[src/rtl/ws2812b_pkg.sv]
// Shared types and constants for the ws2812b frame scheduler: GRB pixel format,
// stock colours and the scheduler FSM state encoding.
package ws2812b_pkg;

  localparam int unsigned PIXEL_W = 24;

  typedef logic [PIXEL_W-1:0] grb_t;

  // Pixel words are {G,R,B}.
  localparam grb_t COLOR_OFF   = 24'h000000;
  localparam grb_t COLOR_RED   = 24'h00FF00;
  localparam grb_t COLOR_GREEN = 24'hFF0000;
  localparam grb_t COLOR_BLUE  = 24'h0000FF;

  typedef enum logic [1:0] {
    ST_IDLE  = 2'd0,
    ST_LOAD  = 2'd1,
    ST_SEND  = 2'd2,
    ST_LATCH = 2'd3
  } sched_state_e;

endpackage

[src/rtl/ws2812b_tick_gen.sv]
// Terminal-count pulse generator: counts 0..terminal, pulses tick on the last
// count and wraps to 0; clear restarts the count from 0.
module ws2812b_tick_gen #(
  parameter int unsigned W = 8
) (
  input  logic         clock,
  input  logic         reset_n,
  input  logic         clear,
  input  logic [W-1:0] terminal,
  output logic         tick
);

  logic [W-1:0] cnt_q;
  logic [W-1:0] cnt_d;

  // NOTE: next-state is computed with blocking '=' in always_comb, with every
  // output given a default first so no latch can be inferred.
  always_comb begin
    tick  = (cnt_q == terminal);
    cnt_d = cnt_q + W'(1);
    if (clear || tick) begin
      cnt_d = '0;
    end
  end

  // NOTE: flops are written only with non-blocking '<=' so every register
  // samples the pre-edge value of its neighbours.
  always_ff @(posedge clock or negedge reset_n) begin
    if (!reset_n) begin
      cnt_q <= '0;
    end else begin
      cnt_q <= cnt_d;
    end
  end

endmodule

[src/rtl/ws2812b_frame_scheduler.sv]
// Frame scheduler for a ws2812b strip: double-buffered pixel store plus a
// periodic LOAD/SEND/LATCH sequence that gates the serializer enable.
module ws2812b_frame_scheduler
  import ws2812b_pkg::*;
#(
  parameter int unsigned NUM_LEDS     = 8,
  parameter int unsigned ADDR_W       = 3,
  parameter int unsigned FRAME_TICKS  = 25000000,
  parameter int unsigned LATCH_TICKS  = 14000,
  parameter int unsigned SEND_TIMEOUT = 1000000
) (
  input  logic                        clock,
  input  logic                        reset_n,
  input  logic                        wr_en,
  input  logic [ADDR_W-1:0]           wr_addr,
  input  logic [PIXEL_W-1:0]          wr_data,
  input  logic                        commit,
  output logic                        commit_pending,
  output logic [PIXEL_W*NUM_LEDS-1:0] pixels,
  output logic                        drv_enable,
  input  logic                        drv_done,
  output logic                        busy,
  output logic [15:0]                 frame_count,
  output logic                        timeout_err
);

  localparam int unsigned LATCH_EFF = (LATCH_TICKS == 0) ? 1 : LATCH_TICKS;
  localparam int unsigned PHASE_MAX = (SEND_TIMEOUT > LATCH_EFF) ? SEND_TIMEOUT : LATCH_EFF;
  localparam int unsigned PHASE_W   = $clog2(PHASE_MAX + 1);
  localparam int unsigned FRAME_W   = $clog2(FRAME_TICKS);

  localparam logic [FRAME_W-1:0] FRAME_TERM = FRAME_W'(FRAME_TICKS - 1);
  // SEND lets the enable stay high for SEND_TIMEOUT clocks before aborting.
  localparam logic [PHASE_W-1:0] SEND_TERM  = PHASE_W'(SEND_TIMEOUT);
  localparam logic [PHASE_W-1:0] LATCH_TERM = PHASE_W'(LATCH_EFF - 1);

  sched_state_e state_q, state_d;
  grb_t         shadow_q [NUM_LEDS];
  grb_t         shadow_d [NUM_LEDS];
  grb_t         active_q [NUM_LEDS];
  grb_t         active_d [NUM_LEDS];
  logic         commit_pending_q, commit_pending_d;
  logic         drv_enable_q, drv_enable_d;
  logic [15:0]  frame_count_q, frame_count_d;
  logic         timeout_err_q, timeout_err_d;

  logic               frame_tick;
  logic               phase_tick;
  logic               phase_clear;
  logic [PHASE_W-1:0] phase_term;

  ws2812b_tick_gen #(.W(FRAME_W)) u_frame_tick (
    .clock    (clock),
    .reset_n  (reset_n),
    .clear    (1'b0),
    .terminal (FRAME_TERM),
    .tick     (frame_tick)
  );

  // Shared by SEND (timeout) and LATCH (gap); restarted on every state change.
  ws2812b_tick_gen #(.W(PHASE_W)) u_phase_tick (
    .clock    (clock),
    .reset_n  (reset_n),
    .clear    (phase_clear),
    .terminal (phase_term),
    .tick     (phase_tick)
  );

  assign phase_term  = (state_q == ST_SEND) ? SEND_TERM : LATCH_TERM;
  assign phase_clear = ((state_q != ST_SEND) && (state_q != ST_LATCH)) || (state_d != state_q);

  always_comb begin
    shadow_d = shadow_q;
    if (wr_en && (32'(wr_addr) < NUM_LEDS)) begin
      shadow_d[wr_addr] = wr_data;
    end
  end

  always_comb begin
    state_d          = state_q;
    active_d         = active_q;
    commit_pending_d = commit_pending_q;
    drv_enable_d     = 1'b0;
    frame_count_d    = frame_count_q;
    timeout_err_d    = timeout_err_q;

    case (state_q)
      ST_IDLE: begin
        if (frame_tick) state_d = ST_LOAD;
      end
      ST_LOAD: begin
        // Copy sees the pre-edge shadow, so a same-cycle write waits a frame.
        if (commit_pending_q) begin
          active_d         = shadow_q;
          commit_pending_d = 1'b0;
        end
        state_d = ST_SEND;
      end
      ST_SEND: begin
        if (drv_done) begin
          state_d       = ST_LATCH;
          frame_count_d = frame_count_q + 16'd1;
        end else if (phase_tick) begin
          state_d       = ST_LATCH;
          timeout_err_d = 1'b1;
        end else begin
          drv_enable_d = 1'b1;
        end
      end
      ST_LATCH: begin
        if (phase_tick) state_d = ST_IDLE;
      end
      default: state_d = ST_IDLE;
    endcase

    // A commit landing on the LOAD cycle re-arms after the copy clears it.
    if (commit) commit_pending_d = 1'b1;
  end

  always_ff @(posedge clock or negedge reset_n) begin
    if (!reset_n) begin
      state_q          <= ST_IDLE;
      // NOTE: the banks are small flop arrays rather than RAM, so they take the
      // async reset and the strip is guaranteed dark after reset_n.
      shadow_q         <= '{default: COLOR_OFF};
      active_q         <= '{default: COLOR_OFF};
      commit_pending_q <= 1'b0;
      drv_enable_q     <= 1'b0;
      frame_count_q    <= '0;
      timeout_err_q    <= 1'b0;
    end else begin
      state_q          <= state_d;
      shadow_q         <= shadow_d;
      active_q         <= active_d;
      commit_pending_q <= commit_pending_d;
      drv_enable_q     <= drv_enable_d;
      frame_count_q    <= frame_count_d;
      timeout_err_q    <= timeout_err_d;
    end
  end

  always_comb begin
    pixels = '0;
    for (int i = 0; i < NUM_LEDS; i++) begin
      pixels[PIXEL_W*(NUM_LEDS-i)-1 -: PIXEL_W] = active_q[i];
    end
  end

  assign commit_pending = commit_pending_q;
  assign drv_enable     = drv_enable_q;
  assign busy           = (state_q != ST_IDLE);
  assign frame_count    = frame_count_q;
  assign timeout_err    = timeout_err_q;

endmodule

[config.mk]
export PLATFORM = ihp-sg13g2
export DESIGN_NAME = ws2812b_frame_scheduler
export DESIGN_NICKNAME = d
export VERILOG_FILES = /design/src/rtl/ws2812b_pkg.sv /design/src/rtl/ws2812b_tick_gen.sv /design/src/rtl/ws2812b_frame_scheduler.sv
export SDC_FILE = /design/constraint.sdc
export NUM_CORES = 1
export LEC_CHECK = 0
export BUFFER_PORTS_ARGS = -buffer_cell sg13g2_buf_2
export CELL_PAD_IN_SITES_DETAIL_PLACEMENT = 1
export CELL_PAD_IN_SITES_GLOBAL_PLACEMENT = 1
export CORE_MARGIN = 18
export CORE_UTILIZATION = 53
export DETAILED_ROUTE_END_ITERATION = 8
export PLACE_DENSITY = 0.88
export SYNTH_ARGS = -nofsm -noshare
export SYNTH_HDL_FRONTEND = slang
export SYNTH_HIERARCHICAL = 1
export SYNTH_SLANG_ARGS = --single-unit
[constraint.sdc]
create_clock -name clock -period 4.09 [get_ports clock]
set_clock_uncertainty 0.1 [all_clocks]
set_input_delay 0.2045 -clock clock [delete_from_list [all_inputs] [get_ports clock]]
set_output_delay 0.2045 -clock clock [all_outputs]
set_load 0.005 [all_outputs]
==> results.txt, run 1 <==
Outcome = complete, but fails checks
Failing checks = max-fanout violations
Vias in the first global route = 12,200
FP Rows = 65
CP Launch Type = flop
Clock sink count = 450
Total CTS buffers = 74
Core area = 61,200 sq um
Final TNS setup = 0 ns
RSZ-0062 raised after global routing = false
Cell area after synthesis = 33,100 sq um
Multi-input gate area = 10,100 sq um
Largest net degree at the start of global routing = 17
Worst Setup End Kind = flop
Worst-path maximum fanout = 8
Seq cells post-synth = 450
Yosys Warn Count = 5
Max-slew violations = 0
Arr. time, crit path = 2.62 ns
XOR/XNOR Fraction of Synth Area = 4.57%
Final #Nets = 1,667
H-tree depth = 4
Max-fanout violation count = 1
Initial antenna violation count = 0
Detailed-route wire length per cell = 43.1 microns
Pwr/cell area = 289 nW/um^2
Worst r2r dst = u_phase_tick/cnt_q[1]
Fin crit period = 2.46 ns
Buffers on Ports = 243
Hold depth = 2
Worst Path Required = 4.25 ns
Global Route Metal2 Usage = 29.2%
TritonCTS clock tree = done
Most Crowded Layer GR = Metal2
First-pass iteration count of the detailed router = 5
DR vias/cell = 6.71
Starting Density = 54.0%
Die height = 286 microns
Fin. Hold Viols = 0
Clock slew at reported path FFs = 0.03 ns
Hold path endpoint = shadow_q[25]
Clock Root Buffer = buf_8
Critical path class = reg -> reg
Clock share of power = 37.3%
Internal power = 9.67 mW
Cell count after synthesis = 1,205
Metal3 usage = 16.8%
# setup viols final = 0
Post-route ant nets = 0
End-of-flow core utilization = 64.9%
Sequential fraction of design power = 58.5%
R2R Setup Slk = 1.63 ns
Simple-gate share of the synthesized area = 4.61%
Storage element area = 22,000 sq um
Via count = 11,000
Synthesized area per cell = 27.4 sq um
Residual DRC = 0
Max IR drop VDD = 3.96 mV
Sw frac = 15.8%
Setup ws final = 1.63 ns
First-pass GRT wire length = 104 mm
Main combinational cell family by area after synthesis = multiplexers
Worst-Margin Slew = 0.973 ns
Fmax = 407 MHz
Ys flop type = dfrbpq_1
Mux contribution to synthesized area = 21.1%
Worst skew pair latency = 0.40 ns
Top Ports = 244
HP Class = in -> reg
Static leakage = 1540 nW
FF-to-FF Start = state_q[1]
Tot GR Track Use = 11.2%
Die footprint = 81,600 sq um
Place WS = 1.69 ns
Net load switching power = 1.82 mW
Die width = 286 microns
Final critical-path share of the clock period = 60.1%
Sequential-to-total area share from yosys stat = 66.7%
Max Buffers Root-to-Sink = 3
Drt first-iter violations = 648
Combinational share of power = 4.2%
Metal4 usage = 0.0948%
Tapcells = 0
Worst Hold Launch = wr_data[1]
Compound-Gate Fraction of Synth Area = 0.214%
Grt ovf = 0
Layout area overhead = 20.2%
Post-detail-place hpwl = 47.6 mm
Max-slew headroom = 61.2%
R2r worst-path depth = 14
Synth unique cells = 34
Max Cap Viol = 0
DRT Wirelength = 70.7 mm
Final Wtd Congestion = 0.538
Number of filler cells placed in the layout = 3,097
Layout cell share with drive strength beyond 1 = 20.8%
ANT cells = 0
[registers in the layout, indices dropped and copies added (netlist names)]
signal              cells
pixels                192
shadow_q              192
u_frame_tick/cnt_q     25
u_phase_tick/cnt_q     20
frame_count            16
state_q                 2
commit_pending          1
drv_enable              1
timeout_err             1
[routing by layer]
layer   up-vias  wire length [microns]
Metal5        -                      0
Metal3      138                  29800
Metal1     5361                      -
Metal4        0                   1090
Metal2     5510                  39900
[repair_timing]
| item | in CTS | in global routing |
|---|---|---|
| hold buffers | 26 | 0 |
| endpoints found under the hold margin | 149 | 0 |
| gates resized for setup | 0 | 0 |
| setup buffers | 0 | 0 |
[power by group through the flow]
stage               registers (mW)  clock network (mW)  logic [mW]
floorplan                     6.67                   0       0.311
global placement              6.74                   0       0.423
detailed placement            6.75                   0       0.445
CTS                           6.73                4.28       0.479
global route                  6.76                4.45       0.522
finish                        6.72                4.29       0.479
[worst max path at each step]
stage,slack (ns),startpoint,cells past startpoint,end
floorplan,2.40,state_q[1],13,u_phase_tick/cnt_q[1]
global placement,1.87,state_q[0],15,u_phase_tick/cnt_q[10]
detailed placement,1.69,state_q[1],14,u_phase_tick/cnt_q[10]
CTS,1.66,state_q[1],14,u_phase_tick/cnt_q[4]
global route,1.40,state_q[1],14,u_phase_tick/cnt_q[4]
finish,1.63,state_q[1],14,u_phase_tick/cnt_q[1]
[through the flow]
step	cell area, sq um	power, mW	hold WS [ns]	cells
finish	39700	11.5	0.0318	1641
global route	39700	11.7	0.00637	1641
CTS	39700	11.5	0.00949	1641
detailed placement	35600	7.20	0.181	1533
global placement	35600	7.16	0.171	1533
floorplan	33300	6.98	0.168	1234
[layout make-up]
class / count / area share, %
multi-input combinational: 660 / 25.3
inverter: 12 / 0.210
sequential: 450 / 55.5
clock buffer: 82 / 9.30
timing repair buffer: 406 / 9.12
tie: 31 / 0.566
[cells in the mapped netlist, drive strengths merged, types with 2 or more instances]
master,count,share of area [%]
a21oi,2,0.055
xnor2,26,1.1
and3,5,0.19
xor2,78,3.4
nand2,21,0.47
and2,8,0.23
and4,4,0.18
inv,12,0.25
buf,81,2.5
nor2,58,1.3
nand4,16,0.53
nor3,9,0.27
mux2,384,21
a21o,2,0.077
nor4,13,0.53
o21ai,3,0.082
nand3b,2,0.077
nand2b,3,0.082
nand3,25,0.69
dfrbpq,450,67
[cell usage in the layout (no fill, tap or decap), types with 13 or more instances in the layout]
master         instances
buf_1                136
buf_16                81
buf_2                244
dfrbpq_1             450
dlygate4sd3_1         26
mux2_1               384
nand2_1               20
nand3_1               25
nand4_1               16
nor2_1                52
tiehi                 18
tielo                 13
xnor2_1               26
xor2_1                78
[logic make-up (layout without fill, tap and decap cells)]
logic type,Yosys count,in the layout
flip-flops,450,450
buffers and inverters,93,500
AND/OR/NAND/NOR,165,165
other,2,31
AO/OA/AOI/OAI,7,7
multiplexers,384,384
XOR/XNOR,104,104
[worst max-delay path: stages, from the launching register on]
cell and delay (ns):
dfrbpq_1 0.26, nand2_2 0.16, inv_4 0.06, buf_1 0.18, xor2_1 0.11, nor4_1 0.21, nand3_1 0.15, nor2_1 0.15
nand2b_1 0.11, a21o_1 0.08, inv_1 0.03, o21ai_1 0.18, buf_1 0.23, buf_1 0.21, nor2_1 0.09
(Power assumes the default switching activity.)
==> inputs of run 2 (changes only) <==
--- a/config.mk
+++ b/config.mk
@@ -9,9 +9,9 @@
 export CELL_PAD_IN_SITES_DETAIL_PLACEMENT = 1
 export CELL_PAD_IN_SITES_GLOBAL_PLACEMENT = 1
 export CORE_MARGIN = 18
-export CORE_UTILIZATION = 53
+export CORE_UTILIZATION = 49
 export DETAILED_ROUTE_END_ITERATION = 8
-export PLACE_DENSITY = 0.88
+export PLACE_DENSITY = 0.82
 export SYNTH_ARGS = -nofsm -noshare
 export SYNTH_HDL_FRONTEND = slang
 export SYNTH_HIERARCHICAL = 1
==> constraint.sdc (replaced) <==
create_clock -name clock -period 2.3 [get_ports clock]
set_clock_uncertainty 0.1 [all_clocks]
set_input_delay 0.115 -clock clock [delete_from_list [all_inputs] [get_ports clock]]
set_output_delay 0.115 -clock clock [all_outputs]
set_load 0.005 [all_outputs]
==> results.txt, run 2 (synthesis gave the netlist of run 1 again) <==
Residual DRC = 0 (unchanged)
Post-route ant nets = 0 (unchanged)
Detailed-route wire length per cell = 40.5 microns (was 43.1 microns)
Metal2 wire length = 37.1 mm (was 39.9 mm)
Drt first-iter violations = 436 (was 648)
Fin. Hold Viols = 0 (unchanged)
Final critical-path share of the clock period = 90.7% (was 60.1%)
Worst-Margin Slew = 0.940 ns (was 0.973 ns)
Largest net degree at the start of global routing = 17 (unchanged)
CP Launch Type = flop (unchanged)
R2R Setup Slk = 0.21 ns (was 1.63 ns)
Final #Nets = 1,686 (was 1,667)
FF-to-FF Start = state_q[0] (was state_q[1])
Max IR drop VDD = 5.77 mV (was 3.96 mV)
Layout cell share with drive strength beyond 1 = 21.8% (was 20.8%)
First-pass iteration count of the detailed router = 4 (was 5)
Final TNS setup = 0 ns (unchanged)
Max-fanout violation count = 1 (unchanged)
ANT cells = 0 (unchanged)
Via count = 10,800 (was 11,000)
Max-slew headroom = 62.5% (was 61.2%)
H-tree depth = 4 (unchanged)
Starting Density = 49.6% (was 54.0%)
Worst-path maximum fanout = 7 (was 8)
DRT Wirelength = 67.3 mm (was 70.7 mm)
Worst Path Required = 2.48 ns (was 4.25 ns)
Top Ports = 244 (unchanged)
Fmax = 480 MHz (was 407 MHz)
Worst skew pair latency = 0.41 ns (was 0.40 ns)
Storage element area = 22,000 sq um (unchanged)
Buffers on Ports = 243 (unchanged)
Die width = 296 microns (was 286 microns)
Core area = 66,600 sq um (was 61,200 sq um)
WL Metal3 = 29.6 mm (was 29.8 mm)
Post-detail-place hpwl = 47.2 mm (was 47.6 mm)
Vias in the first global route = 12,100 (was 12,200)
Crit. Startpoint = state_q[0] (was state_q[1])
Clock Root Buffer = buf_8 (unchanged)
Die height = 296 microns (was 286 microns)
Clock sink count = 450 (unchanged)
Failing checks = max-fanout violations (unchanged)
Initial antenna violation count = 0 (unchanged)
Arr. time, crit path = 2.27 ns (was 2.62 ns)
# setup viols final = 0 (unchanged)
Multi-input gate area = 10,100 sq um (unchanged)
Wire length on Metal4 = 632 microns (was 1.09 mm)
First-pass GRT wire length = 101 mm (was 104 mm)
RSZ-0062 raised after global routing = false (unchanged)
DR vias/cell = 6.48 (was 6.71)
Worst Setup End Kind = flop (unchanged)
Commonest non-fill, non-tap cell in the layout = dfrbpq_1 (unchanged)
Commonest cells after routing, fill and taps aside = 450 x dfrbpq_1, 384 x mux2_1, 260 x buf_2 (was 450 x dfrbpq_1, 384 x mux2_1, 244 x buf_2)
Max Buffers Root-to-Sink = 3 (unchanged)
Max Cap Viol = 0 (unchanged)
R2r worst-path depth = 15 (was 14)
Final Wtd Congestion = 0.549 (was 0.538)
Pwr/cell area = 509 nW/um^2 (was 289 nW/um^2)
Number of filler cells placed in the layout = 3,574 (was 3,097)
Grt ovf = 0 (unchanged)
End-of-flow core utilization = 60.0% (was 64.9%)
Clock slew at reported path FFs = 0.03 ns (about the same)
TritonCTS clock tree = done (unchanged)
Fin crit period = 2.09 ns (was 2.46 ns)
Tot GR Track Use = 10.0% (was 11.2%)
Tapcells = 0 (unchanged)
Worst r2r dst = u_phase_tick/cnt_q[6] (was u_phase_tick/cnt_q[1])
FP Rows = 68 (was 65)
Die footprint = 87,500 sq um (was 81,600 sq um)
Layout area overhead = 20.9% (was 20.2%)
Static leakage = 1860 nW (was 1540 nW)
HP Class = in -> async (was in -> reg)
Outcome = complete, but fails checks (unchanged)
Total CTS buffers = 74 (unchanged)
Critical path class = reg -> reg (unchanged)
Max-slew violations = 0 (unchanged)
-- run 2: cell count changes in the layout (fill, tap and decap cells not counted), sizes merged --
| cell | previous run | this run |
|---|---|---|
| buf | 462 | 481 |
-- run 2: power breakdown --
part           internal, mW  switching, mW
Sequential             11.6          0.364
Combinational         0.488          0.354
Clock                  5.14           2.43
-- run 2: stage by stage --
stage	hold slack (ns)	setup slack [ns]	power, mW	instances	cell area [sq um]
after floorplan	0.0820	0.606	12.4	1234	33300
after global placement	0.174	0.227	12.8	1549	35800
after detailed placement	0.177	0.137	12.8	1549	35800
after CTS	0.0241	0.128	20.4	1657	39900
after global routing	0.0166	0.0579	20.8	1660	40000
final	0.0315	0.215	20.4	1660	40000
-- run 2: critical path, cell delays in order (launching register included) --
cell and delay (ns):
dfrbpq_1 0.27, inv_8 0.05, nand2_2 0.04, buf_4 0.11, inv_4 0.05, xor2_1 0.11, nor4_1 0.20, nand3_1 0.17
nor2_1 0.17, nand2b_1 0.11, a21o_1 0.08, inv_1 0.04, o21ai_1 0.11, buf_2 0.19, buf_1 0.12, nor2_1 0.05
-- run 2: area by class of cell --
type                            count  share of cell area (%)
Inverter                           12                   0.209
Multi-Input combinational cell    660                    25.2
Sequential cell                   450                    55.1
Clock buffer                       82                    9.25
Tie cell                           31                   0.563
Timing Repair Buffer              425                    9.64
-- run 2: repair_timing --
item                                   4_1_cts  5_1_grt
setup buffers                                0        3
hold buffers                                26        0
setup endpoints to repair                    0        4
resized for setup                            0        1
endpoints found under the hold margin      199        0
-- run 2: worst max-delay path by stage --
stage                             endpoint  slack (ns)  depth (start not counted)
floorplan            u_phase_tick/cnt_q[1]        0.61                         13
global placement     u_phase_tick/cnt_q[6]        0.23                         14
detailed placement  u_phase_tick/cnt_q[17]        0.14                         13
CTS                  u_phase_tick/cnt_q[6]        0.13                         14
global route         u_phase_tick/cnt_q[6]        0.06                         15
finish               u_phase_tick/cnt_q[6]        0.21                         15
-- run 2: per-layer routing --
layer	track usage (%)	part of all wire (%)	up-vias
Metal3	15.8	44	84
Metal2	25.1	55	5250
Metal4	0.112	0.94	0
Metal1	-	-	5426
Metal5	0	0	-
==> inputs of run 3 (changes only) <==
--- a/config.mk
+++ b/config.mk
@@ -9,9 +9,9 @@
 export CELL_PAD_IN_SITES_DETAIL_PLACEMENT = 1
 export CELL_PAD_IN_SITES_GLOBAL_PLACEMENT = 1
 export CORE_MARGIN = 18
-export CORE_UTILIZATION = 49
+export CORE_UTILIZATION = 30
 export DETAILED_ROUTE_END_ITERATION = 8
-export PLACE_DENSITY = 0.82
+export PLACE_DENSITY = 0.54
 export SYNTH_ARGS = -nofsm -noshare
 export SYNTH_HDL_FRONTEND = slang
 export SYNTH_HIERARCHICAL = 1
==> results.txt, run 3 (synthesis gave the netlist of run 1 again) <==
Outcome = complete, but fails checks (unchanged)
Failing checks = max-fanout violations (unchanged)
First-pass GRT wire length = 101 mm (about the same)
ANT cells = 0 (unchanged)
Worst Hold Launch = wr_addr[0]
HP Class = in -> reg (was in -> async)
DR vias/cell = 6.27 (was 6.48)
Fin. Hold Viols = 0 (unchanged)
Die height = 368 microns (was 296 microns)
R2r worst-path depth = 12 (was 15)
Worst r2r dst = u_phase_tick/cnt_q[17] (was u_phase_tick/cnt_q[6])
Layout area overhead = 21.2% (was 20.9%)
Worst Setup End Kind = flop (unchanged)
Detailed-route wire length per cell = 41.1 microns (was 40.5 microns)
Pwr/cell area = 508 nW/um^2 (was 509 nW/um^2)
Cell Count, Final, Fillers Out = 1,667 (was 1,660)
H-tree depth = 4 (unchanged)
Die width = 368 microns (was 296 microns)
Critical path class = reg -> reg (unchanged)
Metal2 wire length = 33.5 mm (was 37.1 mm)
Via count = 10,400 (was 10,800)
Vias in the first global route = 12,300 (was 12,100)
Worst skew pair latency = 0.33 ns (was 0.41 ns)
FF-to-FF Start = state_q[1] (was state_q[0])
Max-fanout violation count = 1 (unchanged)
Worst Path Required = 2.40 ns (was 2.48 ns)
Final Power = 20.4 mW (about the same)
Total CTS buffers = 74 (unchanged)
Final TNS setup = 0 ns (unchanged)
Layout cell share with drive strength beyond 1 = 21.8% (about the same)
Static leakage = 4520 nW (was 1860 nW)
Tot GR Track Use = 6.64% (was 10.0%)
Largest net degree at the start of global routing = 17 (unchanged)
FP Rows = 87 (was 68)
Max IR drop VDD = 6.18 mV (was 5.77 mV)
Core area = 109,000 sq um (was 66,600 sq um)
Final #Nets = 1,693 (was 1,686)
WL Metal3 = 35.0 mm (was 29.6 mm)
Buffers on Ports = 243 (unchanged)
Max Buffers Root-to-Sink = 3 (unchanged)
Worst-Margin Slew = 0.685 ns (was 0.940 ns)
Drt first-iter violations = 397 (was 436)
Wire length on Metal4 = 36 microns (was 632 microns)
Final critical-path share of the clock period = 88.7% (was 90.7%)
Clock Root Buffer = buf_16 (was buf_8)
Max-slew headroom = 72.7% (was 62.5%)
Residual DRC = 0 (unchanged)
R2R Setup Slk = 0.26 ns (was 0.21 ns)
Dpl cells = 1,556 (was 1,549)
Commonest cells after routing, fill and taps aside = 450 x dfrbpq_1, 384 x mux2_1, 261 x buf_2 (was 450 x dfrbpq_1, 384 x mux2_1, 260 x buf_2)
Grt ovf = 0 (unchanged)
Final Wtd Congestion = 0.536 (was 0.549)
Max Cap Viol = 0 (unchanged)
Max-slew violations = 0 (unchanged)
RSZ-0062 raised after global routing = false (unchanged)
Die footprint = 135,000 sq um (was 87,500 sq um)
# setup viols final = 0 (unchanged)
First-pass iteration count of the detailed router = 4 (unchanged)
Post-route ant nets = 0 (unchanged)
DRT Wirelength = 68.5 mm (was 67.3 mm)
Clock sink count = 450 (unchanged)
CP Launch Type = flop (unchanged)
Hold depth = 4
Starting Density = 30.3% (was 49.6%)
TritonCTS clock tree = done (unchanged)
Top Metal Used = Metal4 (unchanged)
Initial antenna violation count = 0 (unchanged)
Hold slack = 0.0743 ns (was 0.0315 ns)
Clock slew at reported path FFs = 0.02 ns (was 0.03 ns)
Tapcells = 0 (unchanged)
Arr. time, crit path = 2.14 ns (was 2.27 ns)
Fin crit period = 2.04 ns (was 2.09 ns)
Hold path endpoint = shadow_q[119]
Fmax = 490 MHz (was 480 MHz)
Post-detail-place hpwl = 51.2 mm (was 47.2 mm)
Commonest non-fill, non-tap cell in the layout = dfrbpq_1 (unchanged)
Top Ports = 244 (unchanged)
Worst-path maximum fanout = 8 (was 7)
run 3: cell count changes in the layout (fill, tap and decap cells not counted):
cell           delta
dlygate4sd3_1     +3
buf_16            +1
buf_1             +2
buf_4             +2
buf_2             +1
buf_8             -2
run 3: worst max-delay path, cell delays in order (launching register included):
cell and delay [ns]:
dfrbpq_1 0.25, nand2_2 0.17, buf_1 0.18, xor2_1 0.12
nor4_1 0.16, nand3_1 0.14, nor2_1 0.14, nand2b_1 0.11
a21o_1 0.07, inv_1 0.03, o21ai_1 0.16, buf_2 0.22
nor2_1 0.06
run 3: layout make-up:
cell class,count,area (sq um)
clock buffer,82,3720
timing repair buffer,432,3930
multi-input combinational,660,10100
fill,6861,69000
inverter,12,83.5
tie,31,225
sequential,450,22000
run 3: through the flow:
step,instance area [sq um],utilization (%),setup WS (ns)
after floorplan,33300,-,0.606
after global placement,35900,32.9,0.203
after detailed placement,35900,32.9,0.184
after CTS,40100,36.7,0.182
after global routing,40100,36.7,0.0229
final,40100,36.7,0.261
run 3: per-layer routing:
metal | GRT usage [%] | vias to the layer above
Metal5 | 0 | -
Metal4 | 0 | 0
Metal3 | 12.3 | 13
Metal2 | 14.4 | 4999
Metal1 | - | 5435
run 3: worst max path at each step:
| stage | startpoint | endpoint | slack, ns | depth (start not counted) |
|---|---|---|---|---|
| global route | state_q[1] | u_phase_tick/cnt_q[9] | 0.02 | 12 |
| detailed placement | state_q[1] | u_phase_tick/cnt_q[13] | 0.18 | 12 |
| finish | state_q[1] | u_phase_tick/cnt_q[17] | 0.26 | 12 |
| global placement | state_q[1] | u_phase_tick/cnt_q[15] | 0.20 | 12 |
| CTS | state_q[1] | u_phase_tick/cnt_q[9] | 0.18 | 12 |
| floorplan | state_q[1] | u_phase_tick/cnt_q[1] | 0.61 | 13 |
run 3: power breakdown:
| part | internal, mW | switching (mW) | total [mW] |
|---|---|---|---|
| Clock | 5.17 | 2.45 | 7.63 |
| Combinational | 0.493 | 0.335 | 0.828 |
| Sequential | 11.6 | 0.325 | 11.9 |
run 3: timing repair:
action / 4_1_cts / 5_1_grt
endpoints found under the setup margin: 0 / 8
setup buffers: 0 / 0
hold buffers: 29 / 0
endpoints found under the hold margin: 186 / 0
resized for setup: 0 / 1
